This design was run with a modified .lib file in place of the original IHP SG13G2 PDK's. Gate delays, capacitances and power were changed (see the excerpt below), so these are not the results of the original IHP SG13G2. The PDK's .lef, .gds and wire RC files are unchanged.

## src/rtl/btn_press_classifier_pkg.sv

```systemverilog
// rtl/btn_press_classifier_pkg.sv - shared state encoding and default tick constants
`timescale 1ns/1ps
package btn_press_classifier_pkg;

    typedef enum logic [2:0] {
        ST_IDLE      = 3'd0,
        ST_PRESS1    = 3'd1,
        ST_WAIT2     = 3'd2,
        ST_WAIT_REL  = 3'd3,
        ST_LONG_HELD = 3'd4
    } state_t;

    localparam int DEF_LONG_TICKS = 16;
    localparam int DEF_DBL_TICKS  = 8;
    localparam int DEF_CNT_W      = 8;

endpackage

```

## src/rtl/btn_press_classifier_edge_det.sv

```systemverilog
// rtl/btn_press_classifier_edge_det.sv - rise/fall detector on the debounced level
`timescale 1ns/1ps
module btn_edge_det (
    input  logic clk,
    input  logic rst_n,
    input  logic i_lvl,
    output logic o_rise,
    output logic o_fall
);

    logic r_prev_lvl;

    // Resetting to 1 keeps a button held across reset release from looking like a press.
    always_ff @(posedge clk or negedge rst_n) begin
        if (!rst_n) begin
            r_prev_lvl <= 1'b1;
        end else begin
            r_prev_lvl <= i_lvl;
        end
    end

    assign o_rise = i_lvl & ~r_prev_lvl;
    assign o_fall = ~i_lvl & r_prev_lvl;

endmodule

```

## src/rtl/btn_press_classifier.sv

```systemverilog
// rtl/btn_press_classifier.sv - classifies debounced presses into SHORT/LONG/DOUBLE pulses plus HOLD
`timescale 1ns/1ps
module btn_press_classifier
    import btn_press_classifier_pkg::*;
#(
    parameter int LONG_TICKS = DEF_LONG_TICKS,
    parameter int DBL_TICKS  = DEF_DBL_TICKS,
    parameter int CNT_W      = DEF_CNT_W
) (
    input  logic clk,
    input  logic rst_n,
    input  logic ce,
    input  logic BTN_LVL,
    output logic SHORT,
    output logic LONG,
    output logic DOUBLE,
    output logic HOLD
);

    state_t             r_state;
    state_t             w_state_nxt;
    logic [CNT_W-1:0]   r_cnt;
    logic [CNT_W-1:0]   w_cnt_nxt;
    logic               w_rise;
    logic               w_fall;
    logic               w_long_hit;
    logic               w_dbl_hit;
    logic               w_short_nxt;
    logic               w_long_nxt;
    logic               w_double_nxt;
    logic               r_short;
    logic               r_long;
    logic               r_double;
    logic               r_hold;

    btn_edge_det u_edge_det (
        .clk    (clk),
        .rst_n  (rst_n),
        .i_lvl  (BTN_LVL),
        .o_rise (w_rise),
        .o_fall (w_fall)
    );

    assign w_long_hit = ce && (r_cnt == CNT_W'(LONG_TICKS - 1));
    assign w_dbl_hit  = ce && (r_cnt == CNT_W'(DBL_TICKS - 1));

    // Edges are checked before timeouts so a coinciding ce never fires an event.
    always_comb begin
        w_state_nxt  = r_state;
        w_short_nxt  = 1'b0;
        w_long_nxt   = 1'b0;
        w_double_nxt = 1'b0;
        case (r_state)
            ST_IDLE: begin
                if (w_rise) w_state_nxt = ST_PRESS1;
            end
            ST_PRESS1: begin
                if (w_fall) begin
                    w_state_nxt = ST_WAIT2;
                end else if (w_long_hit) begin
                    w_state_nxt = ST_LONG_HELD;
                    w_long_nxt  = 1'b1;
                end
            end
            ST_WAIT2: begin
                if (w_rise) begin
                    w_state_nxt  = ST_WAIT_REL;
                    w_double_nxt = 1'b1;
                end else if (w_dbl_hit) begin
                    w_state_nxt = ST_IDLE;
                    w_short_nxt = 1'b1;
                end
            end
            ST_WAIT_REL: begin
                if (w_fall) w_state_nxt = ST_IDLE;
            end
            ST_LONG_HELD: begin
                if (w_fall) w_state_nxt = ST_IDLE;
            end
            default: w_state_nxt = ST_IDLE;
        endcase
    end

    always_comb begin
        w_cnt_nxt = r_cnt;
        if ((w_state_nxt != r_state) || w_rise || w_fall) begin
            w_cnt_nxt = '0;
        end else if (ce) begin
            w_cnt_nxt = r_cnt + 1'b1;
        end
    end

    always_ff @(posedge clk or negedge rst_n) begin
        if (!rst_n) begin
            r_state  <= ST_IDLE;
            r_cnt    <= '0;
            r_short  <= 1'b0;
            r_long   <= 1'b0;
            r_double <= 1'b0;
            r_hold   <= 1'b0;
        end else begin
            r_state  <= w_state_nxt;
            r_cnt    <= w_cnt_nxt;
            r_short  <= w_short_nxt;
            r_long   <= w_long_nxt;
            r_double <= w_double_nxt;
            r_hold   <= (w_state_nxt == ST_LONG_HELD);
        end
    end

    assign SHORT  = r_short;
    assign LONG   = r_long;
    assign DOUBLE = r_double;
    assign HOLD   = r_hold;

endmodule

```

## config.mk

```make
export PLATFORM = ihp-sg13g2
export DESIGN_NAME = btn_press_classifier
export DESIGN_NICKNAME = d
export VERILOG_FILES = /design/src/rtl/btn_press_classifier_pkg.sv /design/src/rtl/btn_press_classifier_edge_det.sv /design/src/rtl/btn_press_classifier.sv
export SDC_FILE = /design/constraint.sdc
export NUM_CORES = 1
export LEC_CHECK = 0
export BUFFER_PORTS_ARGS = -buffer_cell sg13g2_buf_2
export CORE_AREA = 20 20 83 86
export CTS_CLUSTER_SIZE = 7
export DETAILED_ROUTE_END_ITERATION = 8
export DIE_AREA = 0 0 103 106
export LIB_FILES = /design/modified/sg13g2_stdcell_typ_1p20V_25C.lib
export PLACE_DENSITY = 0.61
export SLEW_MARGIN = 20
export SYNTH_ARGS = -nofsm -noshare
export SYNTH_HDL_FRONTEND = slang
export SYNTH_SLANG_ARGS = --single-unit
```

## constraint.sdc

```tcl
create_clock -name clk -period 0.8 [get_ports clk]
set_input_delay 0.12 -clock clk [delete_from_list [all_inputs] [get_ports clk]]
set_output_delay 0.12 -clock clk [all_outputs]
set_load 0.01 [all_outputs]
```

## ihp-sg13g2_excerpts/config.mk

```make
# Excerpt of ihp-sg13g2/config.mk
# The design's config.mk overrides what is set with ?=.
export DONT_USE_CELLS += \
sg13g2_lgcp_1 \
sg13g2_sighold \
sg13g2_slgcp_1 \
sg13g2_dfrbp_2
export CORE_MARGIN ?= 17.5
export PLACE_DENSITY ?= 0.65
export MIN_ROUTING_LAYER    ?= Metal2
export MAX_ROUTING_LAYER    ?= Metal5
```

## ihp-sg13g2_excerpts/tech.lef

```lef
# Excerpt of ihp-sg13g2/lef/sg13g2_tech.lef
LAYER Metal1
  TYPE ROUTING ;
  DIRECTION HORIZONTAL ;
  PITCH 0.42 ;
  WIDTH 0.16 ;
END Metal1
LAYER Metal2
  TYPE ROUTING ;
  DIRECTION VERTICAL ;
  PITCH 0.48 ;
  WIDTH 0.20 ;
END Metal2
LAYER Metal3
  TYPE ROUTING ;
  DIRECTION HORIZONTAL ;
  PITCH 0.42 ;
  WIDTH 0.20 ;
END Metal3
LAYER Metal4
  TYPE ROUTING ;
  DIRECTION VERTICAL ;
  PITCH 0.48 ;
  WIDTH 0.20 ;
END Metal4
LAYER Metal5
  TYPE ROUTING ;
  DIRECTION HORIZONTAL ;
  PITCH 0.42 ;
  WIDTH 0.20 ;
END Metal5
# Excerpt of ihp-sg13g2/lef/sg13g2_stdcell.lef
SITE CoreSite
  CLASS CORE ;
  SIZE 0.48 BY 3.78 ;
END CoreSite
```

## ihp-sg13g2_excerpts/setRC.tcl

```tcl
# Excerpt of ihp-sg13g2/setRC.tcl
# Resistance in kohm and capacitance in pF, per um of wire. Final timing uses extracted values instead.
set_layer_rc -layer Metal2 -resistance 2.53519E-03 -capacitance 1.69121E-04
set_layer_rc -layer Metal3 -resistance 1.54329E-03 -capacitance 1.82832E-04
set_layer_rc -layer Metal4 -resistance 6.31424E-04 -capacitance 1.66454E-04
set_layer_rc -layer Metal5 -resistance 6.84051E-04 -capacitance 8.57431E-05
set_wire_rc -signal -resistance 2.07259E-03 -capacitance 1.73072E-04
set_wire_rc -clock -resistance 2.48603E-03 -capacitance 1.44812E-04
```

## ihp-sg13g2_excerpts/modified/cells.lib

```liberty
/* Modified .lib (not the original IHP SG13G2 values) */
/* An excerpt, not the whole library; the values are the modified ones that the flow read. It holds,
   for a selection of cell families, the type with the most instances after synthesis (run 1). Some
   cells of the worst setup path after synthesis (run 1) are included. Some of that path's arcs have
   their delay table, with only the index points near the path's slews and loads. Further tables are
   examples, with their first few index points only. Other cells, attributes and tables are omitted.
   */
/* /design/modified/sg13g2_stdcell_typ_1p20V_25C.lib (modified) */
library (sg13g2_stdcell_typ_1p20V_25C) {
  delay_model : table_lookup;
  capacitive_load_unit (1,pf);
  leakage_power_unit : "1pW";
  time_unit : "1ns";
  voltage_unit : "1V";
  nom_voltage : 1.2;
  power_lut_template (POWER_7x7ds1) {
    variable_1 : input_transition_time;
    variable_2 : total_output_net_capacitance;
  }
  lu_table_template (TIMING_DELAY_7x7ds1) {
    variable_1 : input_net_transition;
    variable_2 : total_output_net_capacitance;
  }
  power_lut_template (passive_POWER_7x1ds1) {
    variable_1 : input_transition_time;
  }
  cell (sg13g2_a21oi_1) {
    area : 9.072;
    cell_leakage_power : 77.8444;
    pin (Y) {
      direction : "output";
      function : "!((A1*A2)+B1)";
      timing () {
        related_pin : "A1";
        timing_sense : negative_unate;
        timing_type : combinational;
        cell_rise (TIMING_DELAY_7x7ds1) {
          index_1 ("0.0186, 0.0966, 0.174");
          index_2 ("0.001, 0.0234, 0.039");
          values ( \
            "0.0534776, 0.203721, 0.306359", \
            "0.0828185, 0.240725, 0.343846", \
            "0.0988797, 0.271835, 0.376268" \
          );
        }
      }
    }
    pin (A1) {
      direction : "input";
      capacitance : 0.00328517;
    }
    pin (A2) {
      direction : "input";
      capacitance : 0.00332394;
    }
    pin (B1) {
      direction : "input";
      capacitance : 0.00313734;
    }
  }
  cell (sg13g2_and3_1) {
    area : 12.7008;
    cell_leakage_power : 57.1982;
    pin (X) {
      direction : "output";
      function : "(A*B*C)";
    }
    pin (A) {
      direction : "input";
      capacitance : 0.00286536;
    }
    pin (B) {
      direction : "input";
      capacitance : 0.00284128;
    }
    pin (C) {
      direction : "input";
      capacitance : 0.0028504;
    }
  }
  cell (sg13g2_and4_1) {
    area : 14.5152;
    pin (X) {
      direction : "output";
      function : "(A*B*C*D)";
      timing () {
        related_pin : "C";
        timing_sense : positive_unate;
        timing_type : combinational;
        cell_rise (TIMING_DELAY_7x7ds1) {
          index_1 ("0.0186, 0.0966");
          index_2 ("0.001, 0.0234");
          values ( \
            "0.0949739, 0.153224", \
            "0.114789, 0.173242" \
          );
        }
      }
    }
    pin (A) {
      direction : "input";
      capacitance : 0.00267784;
    }
    pin (B) {
      direction : "input";
      capacitance : 0.00282024;
    }
    pin (C) {
      direction : "input";
      capacitance : 0.00281504;
    }
    pin (D) {
      direction : "input";
      capacitance : 0.00282404;
    }
  }
  cell (sg13g2_buf_1) {
    area : 7.2576;
    cell_leakage_power : 44.1268;
    pin (X) {
      direction : "output";
      function : "A";
      timing () {
        related_pin : "A";
        timing_sense : positive_unate;
        timing_type : combinational;
        cell_rise (TIMING_DELAY_7x7ds1) {
          index_1 ("0.0186, 0.0966");
          index_2 ("0.001, 0.0234");
          values ( \
            "0.0367787, 0.0853331", \
            "0.061401, 0.110429" \
          );
        }
      }
    }
    pin (A) {
      direction : "input";
      capacitance : 0.00199178;
    }
  }
  cell (sg13g2_dfrbpq_1) {
    area : 48.9888;
    cell_leakage_power : 234.837;
    pin (Q) {
      direction : "output";
      function : "IQ";
      timing () {
        related_pin : "CLK";
        timing_sense : non_unate;
        timing_type : rising_edge;
        cell_rise (TIMING_DELAY_7x7ds1) {
          index_1 ("0.0186, 0.0966, 0.174");
          index_2 ("0.001, 0.0234");
          values ( \
            "0.154749, 0.21934", \
            "0.191944, 0.257105", \
            "0.217356, 0.282398" \
          );
        }
      }
    }
    pin (CLK) {
      direction : "input";
      capacitance : 0.00213265;
      internal_power () {
        rise_power (passive_POWER_7x1ds1) {
          index_1 ("0.0186, 0.0966");
          values ( \
            "0.0086165, 0.00831519" \
          );
        }
      }
    }
    pin (D) {
      direction : "input";
      capacitance : 0.00109311;
    }
    pin (RESET_B) {
      direction : "input";
      capacitance : 0.00391673;
    }
    ff (IQ,IQN) {
      clear : "RESET_B'";
      clocked_on : "CLK";
      next_state : "D";
    }
  }
  cell (sg13g2_inv_1) {
    area : 5.4432;
    cell_leakage_power : 51.0326;
    pin (Y) {
      direction : "output";
      function : "!(A)";
      timing () {
        related_pin : "A";
        timing_sense : negative_unate;
        timing_type : combinational;
        cell_rise (TIMING_DELAY_7x7ds1) {
          index_1 ("0.0186, 0.0966");
          index_2 ("0.001, 0.0234, 0.039");
          values ( \
            "0.0148066, 0.0611258, 0.0922586", \
            "0.02868, 0.0917129, 0.124086" \
          );
        }
      }
    }
    pin (A) {
      direction : "input";
      capacitance : 0.00272408;
    }
  }
  cell (sg13g2_nand3_1) {
    area : 9.072;
    cell_leakage_power : 63.6449;
    pin (Y) {
      direction : "output";
      function : "!(A*B*C)";
      timing () {
        related_pin : "B";
        timing_sense : negative_unate;
        timing_type : combinational;
        cell_fall (TIMING_DELAY_7x7ds1) {
          index_1 ("0.0186, 0.0966, 0.174");
          index_2 ("0.001, 0.0234, 0.039");
          values ( \
            "0.0351878, 0.124504, 0.185885", \
            "0.0523386, 0.147223, 0.208913", \
            "0.0636484, 0.168043, 0.230811" \
          );
        }
      }
    }
    pin (A) {
      direction : "input";
      capacitance : 0.00241901;
    }
    pin (B) {
      direction : "input";
      capacitance : 0.00252797;
    }
    pin (C) {
      direction : "input";
      capacitance : 0.0025025;
    }
  }
  cell (sg13g2_nor2_1) {
    area : 7.2576;
    cell_leakage_power : 63.0219;
    pin (Y) {
      direction : "output";
      function : "!(A+B)";
      timing () {
        related_pin : "A";
        timing_sense : negative_unate;
        timing_type : combinational;
        cell_fall (TIMING_DELAY_7x7ds1) {
          index_1 ("0.174, 0.3294, 0.6408");
          index_2 ("0.001, 0.0234");
          values ( \
            "0.0724991, 0.172923", \
            "0.094493, 0.231134", \
            "0.124179, 0.316735" \
          );
        }
      }
      internal_power () {
        related_pin : "B";
        rise_power (POWER_7x7ds1) {
          index_1 ("0.0186, 0.0966");
          index_2 ("0.001, 0.0234, 0.039");
          values ( \
            "0.00118087, 0.00140174, 0.00140306", \
            "0.00113677, 0.00126783, 0.00128661" \
          );
        }
      }
    }
    pin (A) {
      direction : "input";
      capacitance : 0.00255417;
    }
    pin (B) {
      direction : "input";
      capacitance : 0.00245201;
    }
  }
  cell (sg13g2_o21ai_1) {
    area : 9.072;
    cell_leakage_power : 51.9224;
    pin (Y) {
      direction : "output";
      function : "!((A1+A2)*B1)";
      timing () {
        related_pin : "A1";
        timing_sense : negative_unate;
        timing_type : combinational;
        cell_rise (TIMING_DELAY_7x7ds1) {
          index_1 ("0.0186, 0.0966");
          index_2 ("0.001, 0.0234, 0.039");
          values ( \
            "0.0748625, 0.250462, 0.370702", \
            "0.10679, 0.286756, 0.407313" \
          );
        }
      }
    }
    pin (A1) {
      direction : "input";
      capacitance : 0.00276467;
    }
    pin (A2) {
      direction : "input";
      capacitance : 0.00273929;
    }
    pin (B1) {
      direction : "input";
      capacitance : 0.0026319;
    }
  }
  cell (sg13g2_or2_1) {
    area : 9.072;
    cell_leakage_power : 49.4048;
    pin (X) {
      direction : "output";
      function : "(A+B)";
      timing () {
        related_pin : "A";
        timing_sense : positive_unate;
        timing_type : combinational;
        cell_rise (TIMING_DELAY_7x7ds1) {
          index_1 ("0.0186, 0.0966, 0.174");
          index_2 ("0.001, 0.0234, 0.039");
          values ( \
            "0.057494, 0.124788, 0.169089", \
            "0.095401, 0.163229, 0.207584", \
            "0.119847, 0.188561, 0.232875" \
          );
        }
      }
    }
    pin (A) {
      direction : "input";
      capacitance : 0.00237;
    }
    pin (B) {
      direction : "input";
      capacitance : 0.00220524;
    }
  }
  cell (sg13g2_xor2_1) {
    area : 14.5152;
    cell_leakage_power : 83.1677;
    pin (X) {
      direction : "output";
      function : "(A^B)";
      timing () {
        related_pin : "A";
        timing_sense : non_unate;
        timing_type : combinational;
        cell_rise (TIMING_DELAY_7x7ds1) {
          index_1 ("0.0186, 0.0966");
          index_2 ("0.001, 0.0234, 0.039");
          values ( \
            "0.0440446, 0.143, 0.210775", \
            "0.0655047, 0.167825, 0.23582" \
          );
        }
      }
      internal_power () {
        related_pin : "B";
        rise_power (POWER_7x7ds1) {
          index_1 ("0.0186, 0.0966, 0.174");
          index_2 ("0.001, 0.0234");
          values ( \
            "0.00586302, 0.00551756", \
            "0.00528805, 0.00524224", \
            "0.00515962, 0.0051771" \
          );
        }
      }
    }
    pin (A) {
      direction : "input";
      capacitance : 0.00626234;
    }
    pin (B) {
      direction : "input";
      capacitance : 0.00559781;
    }
  }
}
```

The following results are with the modified .lib, not the original.
Word-level counts from Yosys, hierarchy flattened
Cells that the tools add are included.
{"block": "op_classes", "reduce_logical": 7, "addsub": 1, "bitwise_logic": 4, "n_mux": 17, "eq_ne": 8}
{"op": "$mux W3", "n": 6}
{"op": "$mux W8", "n": 2}
{"op": "$pmux W3 S4", "n": 1}
{"op": "$add A8 B1 Y8 const B", "n": 1}
{"op": "$eq A8 B3 Y1 const B", "n": 1}
{"op": "$eq A8 B4 Y1 const B", "n": 1}
{"op": "$mux W1", "n": 8}
{"op": "$eq A3 B2 Y1 const B", "n": 2}
{"op": "$eq A3 B3 Y1 const B", "n": 2}
{"op": "$eq A3 B1 Y1 const B", "n": 1}
{"op": "$logic_not A3 Y1", "n": 1}
{"op": "$ne A3 B3 Y1", "n": 1}
{"op": "$and A1 B1 Y1", "n": 2}
{"op": "$logic_and A1 B1 Y1", "n": 2}
{"op": "$logic_or A1 B1 Y1", "n": 2}
{"op": "$not A1 Y1", "n": 2}
{"op": "$reduce_bool A2 Y1", "n": 1}
{"op": "$reduce_or A2 Y1", "n": 1}
{"block": "totals", "out_inout_bits": 4, "reg_bits": 16, "wordCells": 44}

Longest topological paths before layout
Gate-level depths: netlist (run 1).
{"block": "depth", "depth_word": 9, "depth_mapped": 5}

Cells and area by module
From an unflattened synthesis (run 1), not the netlist that was laid out.
{"block": "hier_totals", "cells_unflattened": 79, "hier_area_um2": 1398.9}
{"mod": "btn_press_classifier", "instances": 1, "area_per_inst_um2": 1324.5, "cells_each": 75}
{"mod": "btn_edge_det", "instances": 1, "area_per_inst_um2": 74.4, "cells_each": 4}

Least setup slack after synthesis (run 1)
Ideal clock, no wire load.
{"block": "synth_timing", "kind": "reg-to-reg", "startpoint": "reg r_cnt[0]", "endpoint": "reg r_cnt[0]", "arrival_ns": 0.739, "path_stages_with_launch": 6, "required_ns": 0.671, "slack_ns": -0.068, "path_buffers": 1, "cell_sequence": "dfrbpq_1 > and4_1 > buf_1 > nand3_1 > o21ai_1 > nor2_1"}
{"block": "synth_between", "elab_chain_len": 9}
{"item": "start: declaration", "line": "btn_press_classifier.sv:22", "source": "logic [CNT_W-1:0] r_cnt;"}
{"item": "start signal: assignment", "line": "btn_press_classifier.sv:103", "source": "r_cnt <= w_cnt_nxt;"}
{"item": "$eq A8 B4 Y1 / $eq A8 B3 Y1 (equally long branches)", "line": "btn_press_classifier.sv:44, btn_press_classifier.sv:45"}
{"item": "$logic_and A1 B1 Y1 (on tied branches)", "line": "btn_press_classifier.sv:44, btn_press_classifier.sv:45"}
{"item": "$mux W3 (on tied branches)", "line": "btn_press_classifier.sv:60, btn_press_classifier.sv:69"}
{"item": "$mux W3 (on tied branches)", "line": "btn_press_classifier.sv:58, btn_press_classifier.sv:66"}
{"item": "$pmux W3 S4", "line": "btn_press_classifier.sv:53", "source": "case (r_state)"}
{"item": "$ne A3 B3 Y1", "line": "btn_press_classifier.sv:86", "source": "if ((w_state_nxt != r_state) || w_rise || w_fall) begin"}
{"item": "$logic_or A1 B1 Y1 (2 in a row)", "line": "btn_press_classifier.sv:86"}
{"item": "$mux W8 / $reduce_bool A2 Y1 (equally long branches)"}
Parallel ways exist; a longest one is shown, timed or not. The select of a mux whose other input is x is not followed.
A chain may end at the register's enable or synchronous reset.

Final worst setup path (run 1)
{"block": "layout_timing", "startpoint": "reg r_cnt[6]", "endpoint": "reg r_cnt[7]"}
The elaborated chain is that of the path after synthesis.

The excerpt's cells in the synthesized netlist (run 1)
{"lib_cell": "dfrbpq_1", "n": 15, "area_um2": 734.8}
{"lib_cell": "nor2_1", "n": 12, "area_um2": 87.1}
{"lib_cell": "nand3_1", "n": 7, "area_um2": 63.5}
{"lib_cell": "xor2_1", "n": 6, "area_um2": 87.1}
{"lib_cell": "o21ai_1", "n": 4, "area_um2": 36.3}
{"lib_cell": "inv_1", "n": 4, "area_um2": 21.8}
{"lib_cell": "a21oi_1", "n": 3, "area_um2": 27.2}
{"lib_cell": "and3_1", "n": 2, "area_um2": 25.4}
{"lib_cell": "or2_1", "n": 2, "area_um2": 18.1}
{"lib_cell": "and4_1", "n": 1, "area_um2": 14.5}
{"lib_cell": "buf_1", "n": 1, "area_um2": 7.3}
{"lib_cell": "other types (10)", "n": 17, "area_um2": 172.3}
{"lib_cell": "all cells", "n": 74, "area_um2": 1295.4}

Slew, load and delay along the worst setup path after synthesis (run 1)
Ideal clock, no wire load.
{"block": "synth_launch", "kind": "reg-to-reg", "launch_clock_arrival_ns": 0.0000}
{"lib_cell": "dfrbpq_1", "arc": "CLK->Q", "edge_in_out": "rise->rise", "in_slew_ns": 0.0000, "fanout": 4, "load_pF": 0.0136, "cell_delay_ns": 0.1823, "out_arrival_ns": 0.1823}
{"lib_cell": "and4_1", "arc": "C->X", "edge_in_out": "rise->rise", "in_slew_ns": 0.0651, "fanout": 1, "load_pF": 0.0020, "cell_delay_ns": 0.1094, "out_arrival_ns": 0.2917}
{"lib_cell": "buf_1", "arc": "A->X", "edge_in_out": "rise->rise", "in_slew_ns": 0.0247, "fanout": 8, "load_pF": 0.0207, "cell_delay_ns": 0.0814, "out_arrival_ns": 0.3731}
{"lib_cell": "nand3_1", "arc": "B->Y", "edge_in_out": "rise->fall", "in_slew_ns": 0.0687, "fanout": 2, "load_pF": 0.0053, "cell_delay_ns": 0.0639, "out_arrival_ns": 0.4370}
{"lib_cell": "o21ai_1", "arc": "A1->Y", "edge_in_out": "fall->rise", "in_slew_ns": 0.0519, "fanout": 7, "load_pF": 0.0177, "cell_delay_ns": 0.2209, "out_arrival_ns": 0.6579}
{"lib_cell": "nor2_1", "arc": "A->Y", "edge_in_out": "rise->fall", "in_slew_ns": 0.2337, "fanout": 1, "load_pF": 0.0011, "cell_delay_ns": 0.0815, "out_arrival_ns": 0.7394}
{"block": "synth_capture", "arrival_ns": 0.7394, "required_ns": 0.6710, "slack_ns": -0.0684}

The following results are with the modified .lib, not the original.
==> results of run 1 <==
per-stage QoR:
| stage | TNS, ps | worst slack, ps | power [mW] | hold WS, ps | util |
|---|---|---|---|---|---|
| after floorplan | -207.5 | -29.66 | 0.9267 | 164.6 | - |
| after global placement | 0 | 8.702 | 0.9747 | 224.5 | 0.3837 |
| after detailed placement | -34.56 | -30.28 | 0.9800 | 227.1 | 0.3837 |
| after CTS | -130.0 | -22.44 | 1.250 | 91.25 | 0.4058 |
| after global routing | -705.5 | -87.85 | 1.318 | 81.66 | 0.4072 |
| final | -28.68 | -7.869 | 1.242 | 95.18 | 0.4072 |
state kept, by name, indices dropped and copies added (netlist names):
| name | count |
|---|---|
| r_cnt | 8 |
| r_state | 2 |
| DOUBLE | 1 |
| HOLD | 1 |
| LONG | 1 |
| SHORT | 1 |
| u_edge_det.r_prev_lvl | 1 |
critical path, delay by kind of cell (launching register included):
family          cells  cell delay [ps]
simple gates        3              250
compound gates      1              100
buf+inv             2              160
flops               1              180
kinds of logic after synthesis:
family,Yosys count,synth area share
buffers and inverters,5,0.02241
flip-flops,15,0.5672
AO/OA/AOI/OAI,9,0.06860
AND/OR/NAND/NOR,38,0.2633
XOR/XNOR,7,0.07843
power groups by stage:
stage	logic, mW	clock network (mW)	registers [mW]
after floorplan	0.0557	0	0.871
after global placement	0.117	0	0.857
after detailed placement	0.121	0	0.859
after CTS	0.122	0.277	0.851
after global routing	0.144	0.323	0.852
final	0.123	0.268	0.851
Yosys cell counts (all sizes together):
| cell type | n | area [um2] |
|---|---|---|
| dfrbpq | 15 | 734.8 |
| nor2 | 12 | 87.09 |
| nand3 | 7 | 63.50 |
| xor2 | 6 | 87.09 |
| nand2 | 5 | 36.29 |
| inv | 4 | 21.77 |
| o21ai | 4 | 36.29 |
| a21oi | 3 | 27.22 |
| nor2b | 3 | 27.22 |
| and3 | 2 | 25.40 |
| nor3 | 2 | 18.14 |
| or2 | 2 | 18.14 |
| a221oi | 1 | 14.52 |
| a22oi | 1 | 10.85 |
| and2 | 1 | 9.072 |
| and4 | 1 | 14.52 |
| buf | 1 | 7.258 |
| nand2b | 1 | 9.072 |
| nand4 | 1 | 10.89 |
| nor4 | 1 | 21.77 |
| xnor2 | 1 | 14.52 |
area by class of cell:
| type | instances | area share |
|---|---|---|
| multi-input combinational | 54 | 0.3506 |
| sequential | 15 | 0.4805 |
| clock buffer | 8 | 0.04486 |
| inverter | 4 | 0.01417 |
| timing repair buffer | 21 | 0.1098 |
metal layers:
layer,up-vias,share of wire,global-route usage
Metal1,314,-,-
Metal4,0,0.0090,0
Metal3,6,0.40,0.04115
Metal5,-,0,0
Metal2,258,0.59,0.08828
worst max path at each step:
| stage | to | cells after the start | from | slack, ps |
|---|---|---|---|---|
| 2_1_floorplan | r_cnt[6]$_DFFE_PN0P_ | 4 | r_cnt[7]$_DFFE_PN0P_ | -30 |
| 3_5_place_dp | SHORT$_DFF_PN0_ | 5 | r_cnt[7]$_DFFE_PN0P_ | -30 |
| 3_3_place_gp | SHORT$_DFF_PN0_ | 5 | r_cnt[7]$_DFFE_PN0P_ | 9 |
| 4_1_cts | r_cnt[7]$_DFFE_PN0P_ | 6 | r_cnt[6]$_DFFE_PN0P_ | -20 |
| 5_1_grt | r_cnt[2]$_DFFE_PN0P_ | 6 | r_cnt[7]$_DFFE_PN0P_ | -90 |
| 6_report | r_cnt[7]$_DFFE_PN0P_ | 6 | r_cnt[6]$_DFFE_PN0P_ | -8 |
timing repair:
item                                    in CTS  in global routing
resized for setup                            0                  2
endpoints found under the setup margin       2                 11
endpoints found under the hold margin        0                  0
setup buffers                                2                  0
pin swaps                                    1                  0
==> results_dict.tcl, run 1 <==
set metrics [dict create \
    status "finished, violations left" \
    violations "setup timing" \
    layout-drive-gt1-share 0.1961 \
    vias 578 \
    r2r_cells 6 \
    synth-seq-cells 15 \
    holdPathEnd "u_edge_det.r_prev_lvl$_DFF_PN1_" \
    hold_path.startpoint "BTN_LVL" \
    r2r_end "r_cnt[7]$_DFFE_PN0P_" \
    final_common_cell "buf_2" \
    postPlaceCellArea_mm2 0.001448 \
    dp_cells 92 \
    cp.required_ps 810 \
    finalCriticalPeriod_ps 807.9 \
    r2r-start "r_cnt[6]$_DFFE_PN0P_" \
    route.detailed.wl_per_inst_um 19.56 \
    fillers 240 \
    ir_worst_vdd_v 0.005486 \
    rrSetupSlack_ps -8 \
    period_share 1.010 \
    grt_first_pass_wirelength_um 3420 \
    ant_nets 0 \
    regArea_um2 738.5 \
    slew_headroom 0.9440 \
    clock_skew_ps 5.379 \
    report.final.slew_viol_count 0 \
    cpPeakStageDelay_ps 180 \
    setup_viol 6 \
    track_usage 0.03054 \
    grt_max_degree 9 \
    switching_share 0.2026 \
    p_sw_uw 251.6 \
    setup_ws_ps -7.869 \
    leakage_nw 109.2 \
    cts_sinks 15 \
    ctsRootBufferMaster "buf_2" \
    cts_hold_buf 0 \
    syn_area_per_cell_um2 17.51 \
    maxCapViolations 0 \
    drv_fanout 0 \
    antenna_found_initial 0 \
    dieHeight_um 106 \
    portBuffers 7 \
    path_max_fanout 7 \
    row_count 16 \
    grt-ovfl-total 0 \
    holdPathStages 2 \
    drc 0 \
    ctsLongestPathBuffers 2 \
    dr_wl_metal3_um 805 \
    netlist_area_mm2 0.001295 \
    taps 0 \
    max_freq_ghz 1.238 \
    wl_um 1995 \
    final_cell_mix "buf_2 (15), buf_1 (14), dfrbpq_1 (13), nor2_1 (12), nand3_1 (7)" \
    crit_slowest_cell "dfrbpq_2" \
    wl_metal4_um 18 \
    critPathKind "flop to flop" \
    holdCritPathClass "input pin to flop" \
    ys_seq_area_frac 0.5672 \
    fin_cells 102 \
    first_iter_violations 17 \
    dr.pass1.iters 4 \
    cts_tree "built" \
    start_util 0.3433 \
    cts_buffers 5 \
    dp_hpwl_um 1478 \
    num_io_pins 8 \
    hold_violations 0 \
    synth_cells 74 \
    area_delta_synth_final_pct 18.63 \
    tightest_slew_ps 140.3 \
    yosysWarnings 1 \
    critPathCaptureType "flop" \
    multi_input_area_um2 538.9 \
    coreArea_mm2 0.003774 \
    wl_metal2_um 1172 \
    die_w_um 103 \
    die-area_mm2 0.01092 \
    ys_types 21 \
    grt_pass1_vias 592 \
    finalNetCount 105 \
    htree_num_levels 2 \
    cp.arrival_ps 820 \
    diodes 0 \
    clock_latency_ps 130 \
    cell_internal_pwr_uw 989.9 \
    start_kind "flop" \
    syn-num-nets 78 \
    worstPathCellList "nor4_2 -> buf_1 -> nand3_1 -> o21ai_1 -> buf_2 -> nor2_1" \
    p_per_area_mw_per_mm2 807.9 \
    place_congestion 0.4531 \
    combPwrFrac 0.099 \
    clkPwrFrac 0.215 \
    seq_power_share 0.686 \
    via_per_inst 5.667 \
    finalInstanceArea_mm2 0.001537 \
    path_clk_slew_ps 30 \
    rsz0062_at_grt "true" \
]
(Power assumes the default switching activity.)
==> run 2: changes to the inputs <==
--- a/config.mk
+++ b/config.mk
@@ -11,7 +11,7 @@
 export DETAILED_ROUTE_END_ITERATION = 8
 export DIE_AREA = 0 0 103 106
 export LIB_FILES = /design/modified/sg13g2_stdcell_typ_1p20V_25C.lib
-export PLACE_DENSITY = 0.61
+export PLACE_DENSITY = 0.59
 export SLEW_MARGIN = 20
 export SYNTH_ARGS = -nofsm -noshare
 export SYNTH_HDL_FRONTEND = slang
==> constraint.sdc (replaced) <==
create_clock -name clk -period 0.84 [get_ports clk]
set_input_delay 0.126 -clock clk [delete_from_list [all_inputs] [get_ports clk]]
set_output_delay 0.126 -clock clk [all_outputs]
set_load 0.01 [all_outputs]
The following results are with the modified .lib, not the original.
==> results_dict.tcl, run 2 (synthesized netlist as in run 1, its figures left out) <==
set metrics [dict create \
    status "finished, final reports clean" \
    drv_fanout 0 \
    cts_hold_buf 0 \
    dr_wl_metal3_um 784 \
    cts_buffers 5 \
    p_per_area_mw_per_mm2 745.2 \
    postPlaceCellArea_mm2 0.001432 \
    wl_metal4_um 22 \
    path_max_fanout 7 \
    cpPeakStageDelay_ps 200 \
    worstPathCellList "and4_2 -> nand3_1 -> o21ai_1 -> buf_4 -> nor2_1" \
    finalInstanceArea_mm2 0.001551 \
    crit_slowest_cell "dfrbpq_1" \
    antenna_found_initial 0 \
    tns_ps 0 \
    clock_skew_ps 2.736 \
    holdWs_ps 104.6 \
    slew_headroom 0.9421 \
    report.final.slew_viol_count 0 \
    path_clk_slew_ps 30 \
    total_power_mw 1.156 \
    leakage_nw 108.3 \
    dp_cells 91 \
    row_count 16 \
    num_io_pins 8 \
    ir_worst_vdd_v 0.003264 \
    first_iter_violations 32 \
    cp.arrival_ps 810 \
    vias 547 \
    area_delta_synth_final_pct 19.75 \
    dp_slack_ps 12.21 \
    clock_latency_ps 120 \
    start_util 0.3433 \
    rsz0062_at_grt "true" \
    setup_viol 0 \
    tightest_slew_ps 145.2 \
    grt_first_pass_wirelength_um 3319 \
    maxCapViolations 0 \
    final_cell_mix "dfrbpq_1 (13), buf_2 (13), buf_1 (12), nor2_1 (7), nand3_1 (7)" \
    start_kind "flop" \
    critPathCaptureType "flop" \
    path_delay_family "simple AND/OR/NAND/NOR gates" \
    path_buf_inv 1 \
    dr.pass1.iters 4 \
    reg_top3 "r_cnt: 8 flops, r_state: 2 flops" \
    largest_register_ffs 8 \
    diodes 0 \
    place_congestion 0.4531 \
    route.detailed.wl_per_inst_um 19.56 \
    coreArea_mm2 0.003774 \
    wl_um 1936 \
    setup_ws_ps 34.76 \
    die_w_um 103 \
    die-area_mm2 0.01092 \
    portBuffers 7 \
    layout-drive-gt1-share 0.2727 \
    hold_violations 0 \
    taps 0 \
    dp_hpwl_um 1415 \
    top_register "r_cnt" \
    htree_num_levels 2 \
    cts_tree "built" \
    ctsRootBufferMaster "buf_2" \
    grt_max_degree 9 \
    finalCriticalPeriod_ps 805.2 \
    wl_metal2_um 1130 \
    cp.required_ps 850 \
    ant_nets 0 \
    finalNetCount 104 \
    cts_sinks 15 \
    track_usage 0.02880 \
    via_per_inst 5.525 \
    holdCritPathClass "input pin to flop" \
    dieHeight_um 106 \
    max_freq_ghz 1.242 \
    critPathKind "flop to flop" \
    ctsLongestPathBuffers 2 \
    drc 0 \
    grt_pass1_vias 563 \
    period_share 0.9586 \
    grt-ovfl-total 0 \
    final_util 0.4111 \
    fin_cells 99 \
]
-- run 2: what timing repair did --
item	4_1_cts	5_1_grt
setup buffers	0	2
setup endpoints to repair	0	10
resized for setup	0	14
-- run 2: routing by layer --
metal,vias up,share of wire,GRT usage
Metal1,313,-,-
Metal2,229,0.58,0.08322
Metal3,5,0.40,0.03884
Metal4,0,0.011,0
Metal5,-,0,0
-- run 2: cell type report --
cell class / instances / area (um2)
clock buffers: 6 / 54.43
fillers: 240 / 2223
inverters: 4 / 21.77
multi-input cells: 54 / 571.5
flip-flops and latches: 15 / 738.5
repair buffers: 20 / 165.1
-- run 2: report_power, final --
| group | internal (mW) | switching [mW] | total (mW) |
|---|---|---|---|
| clock | 0.0895 | 0.132 | 0.222 |
| combinational | 0.0429 | 0.0764 | 0.119 |
| sequential | 0.796 | 0.0185 | 0.815 |
-- run 2: worst paths after layout --
| check | from | endpoint | slack, ps | depth (start not counted) |
|---|---|---|---|---|
| max in group asynchronous | rst_n | LONG$_DFF_PN0_ | 440 | 2 |
| min in group asynchronous | rst_n | u_edge_det.r_prev_lvl$_DFF_PN1_ | 200 | 1 |
| worst max-delay path | r_cnt[1]$_DFFE_PN0P_ | r_cnt[0]$_DFFE_PN0P_ | 30 | 5 |
| worst min-delay path | BTN_LVL | u_edge_det.r_prev_lvl$_DFF_PN1_ | 100 | 2 |
| worst max register to register | r_cnt[1]$_DFFE_PN0P_ | r_cnt[0]$_DFFE_PN0P_ | 30 | 5 |
| worst min register to register | HOLD$_DFF_PN0_ | r_state[1]$_DFF_PN0_ | 310 | 1 |
==> run 3: changes to the inputs <==
--- a/config.mk
+++ b/config.mk
@@ -11,7 +11,7 @@
 export DETAILED_ROUTE_END_ITERATION = 8
 export DIE_AREA = 0 0 103 106
 export LIB_FILES = /design/modified/sg13g2_stdcell_typ_1p20V_25C.lib
-export PLACE_DENSITY = 0.59
+export PLACE_DENSITY_LB_ADDON = 0.1
 export SLEW_MARGIN = 20
 export SYNTH_ARGS = -nofsm -noshare
 export SYNTH_HDL_FRONTEND = slang
The following results are with the modified .lib, not the original.
==> results_dict.tcl, run 3 (synthesized netlist as in run 1, its figures left out) <==
set metrics [dict create \
    slew_headroom 0.9428 \
    taps 0 \
    path_max_fanout 7 \
    cts_sinks 15 \
    path_clk_slew_ps 30 \
    ctsRootBufferMaster "buf_2" \
    route.detailed.wl_per_inst_um 21.55 \
    critPathCaptureType "flop" \
    dp_cells 92 \
    setup_viol 0 \
    dp_hpwl_um 1529 \
    die-area_mm2 0.01092 \
    num_io_pins 8 \
    top_register "r_cnt" \
    wl_um 2155 \
    hold_path.startpoint "BTN_LVL" \
    area_delta_synth_final_pct 20.31 \
    antenna_found_initial 0 \
    grt_first_pass_wirelength_um 3391 \
    status "finished, final reports clean" \
    grt-ovfl-total 0 \
    die_w_um 103 \
    fillers 248 \
    leakage_nw 107.1 \
    grt_use_metal3 0.05102 \
    ant_nets 0 \
    vias 574 \
    via_per_inst 5.740 \
    drc 0 \
    dp_slack_ps 10.16 \
    coreArea_mm2 0.003774 \
    reg_top3 "r_cnt: 8 flops, r_state: 2 flops" \
    cts_buffers 5 \
    grt_pass1_vias 588 \
    place_congestion 0.4531 \
    multi_input_area_um2 571.5 \
    tightest_slew_ps 143.4 \
    critPathKind "flop to flop" \
    ctsLongestPathBuffers 2 \
    rsz0062_at_grt "true" \
    start_kind "flop" \
    clock_latency_ps 120 \
    dieHeight_um 106 \
    final_cell_mix "dfrbpq_1 (14), buf_2 (14), buf_1 (12), nor2_1 (7), nand3_1 (7)" \
    layout-drive-gt1-share 0.2600 \
    finalNetCount 105 \
    drv_fanout 0 \
    setup_ws_ps 2.877 \
    worstSetupStartpoint "r_cnt[4]$_DFFE_PN0P_" \
    report.final.slew_viol_count 0 \
    dr.pass1.iters 4 \
    maxCapViolations 0 \
    first_iter_violations 22 \
    regArea_um2 736.6 \
    cp.arrival_ps 850 \
    largest_register_ffs 8 \
    max_freq_ghz 1.195 \
    holdCritPathClass "input pin to flop" \
    finalCriticalPeriod_ps 837.1 \
    start_util 0.3433 \
    period_share 0.9966 \
    ir_worst_vdd_v 0.003552 \
    htree_num_levels 2 \
    cts_tree "built" \
    portBuffers 7 \
    grtUsagemetal4 0 \
    p_per_area_mw_per_mm2 744.1 \
    cp.required_ps 850 \
    diodes 0 \
    clock_skew_ps 1.773 \
    metal2_usage 0.07448 \
    r2r-start "r_cnt[4]$_DFFE_PN0P_" \
    fin_cells 100 \
    grt_busiest_layer "Metal2" \
    track_usage 0.03054 \
    grt_max_degree 9 \
    hold_violations 0 \
    row_count 16 \
    cts_hold_buf 0 \
    final_util 0.4130 \
]
==> run 3: through the flow <==
step,setup TNS (ps),total power [mW],hold slack (ps),instance area (um2)
after detailed placement,0,0.9339,233.4,1441
after floorplan,0,0.8798,170.6,1297
after global placement,0,0.9318,231.6,1441
after global routing,-312.1,1.219,98.22,1559
after CTS,0,1.166,99.10,1499
final,0,1.160,104.4,1559
==> run 3: path summary, 6_finish.rpt <==
| path | end | slack, ps | depth (start not counted) |
|---|---|---|---|
| max | r_cnt[5]$_DFFE_PN0P_ | 3 | 5 |
| min | u_edge_det.r_prev_lvl$_DFF_PN1_ | 100 | 2 |
| max reg2reg | r_cnt[5]$_DFFE_PN0P_ | 3 | 5 |
| min reg2reg | r_state[1]$_DFF_PN0_ | 310 | 1 |
| max in group asynchronous | r_cnt[1]$_DFFE_PN0P_ | 440 | 2 |
| min in group asynchronous | r_cnt[4]$_DFFE_PN0P_ | 200 | 1 |
==> run 3: what timing repair did <==
action	4_1_cts	5_1_grt
setup endpoints to repair	1	10
resized for setup	1	10
pin swaps	0	1
setup buffers	0	2
==> run 3: final cells by class <==
| class | count | area share |
|---|---|---|
| repair buffers | 21 | 0.1118 |
| flip-flops and latches | 15 | 0.4726 |
| clock buffers | 6 | 0.03492 |
| multi-input cells | 54 | 0.3667 |
| inverters | 4 | 0.01397 |
==> run 3: where the power goes <==
part / switching, mW / internal, mW / total [mW]
combinational: 0.0842 / 0.0427 / 0.127
sequential: 0.0146 / 0.796 / 0.811
clock: 0.133 / 0.0895 / 0.222
total: 0.231 / 0.928 / 1.16
==> run 3: per-layer routing <==
| layer | vias to the layer above | routed length [um] |
|---|---|---|
| Metal5 | - | 0 |
| Metal4 | 0 | 53 |
| Metal3 | 14 | 953 |
| Metal2 | 248 | 1148 |
| Metal1 | 312 | - |
==> run 3: critical path, cell delays in order, from the launching register on <==
cell and delay (ps):
dfrbpq_2 190, nor4_2 170, nand3_1 90, o21ai_1 120, buf_4 110, nor2_1 40
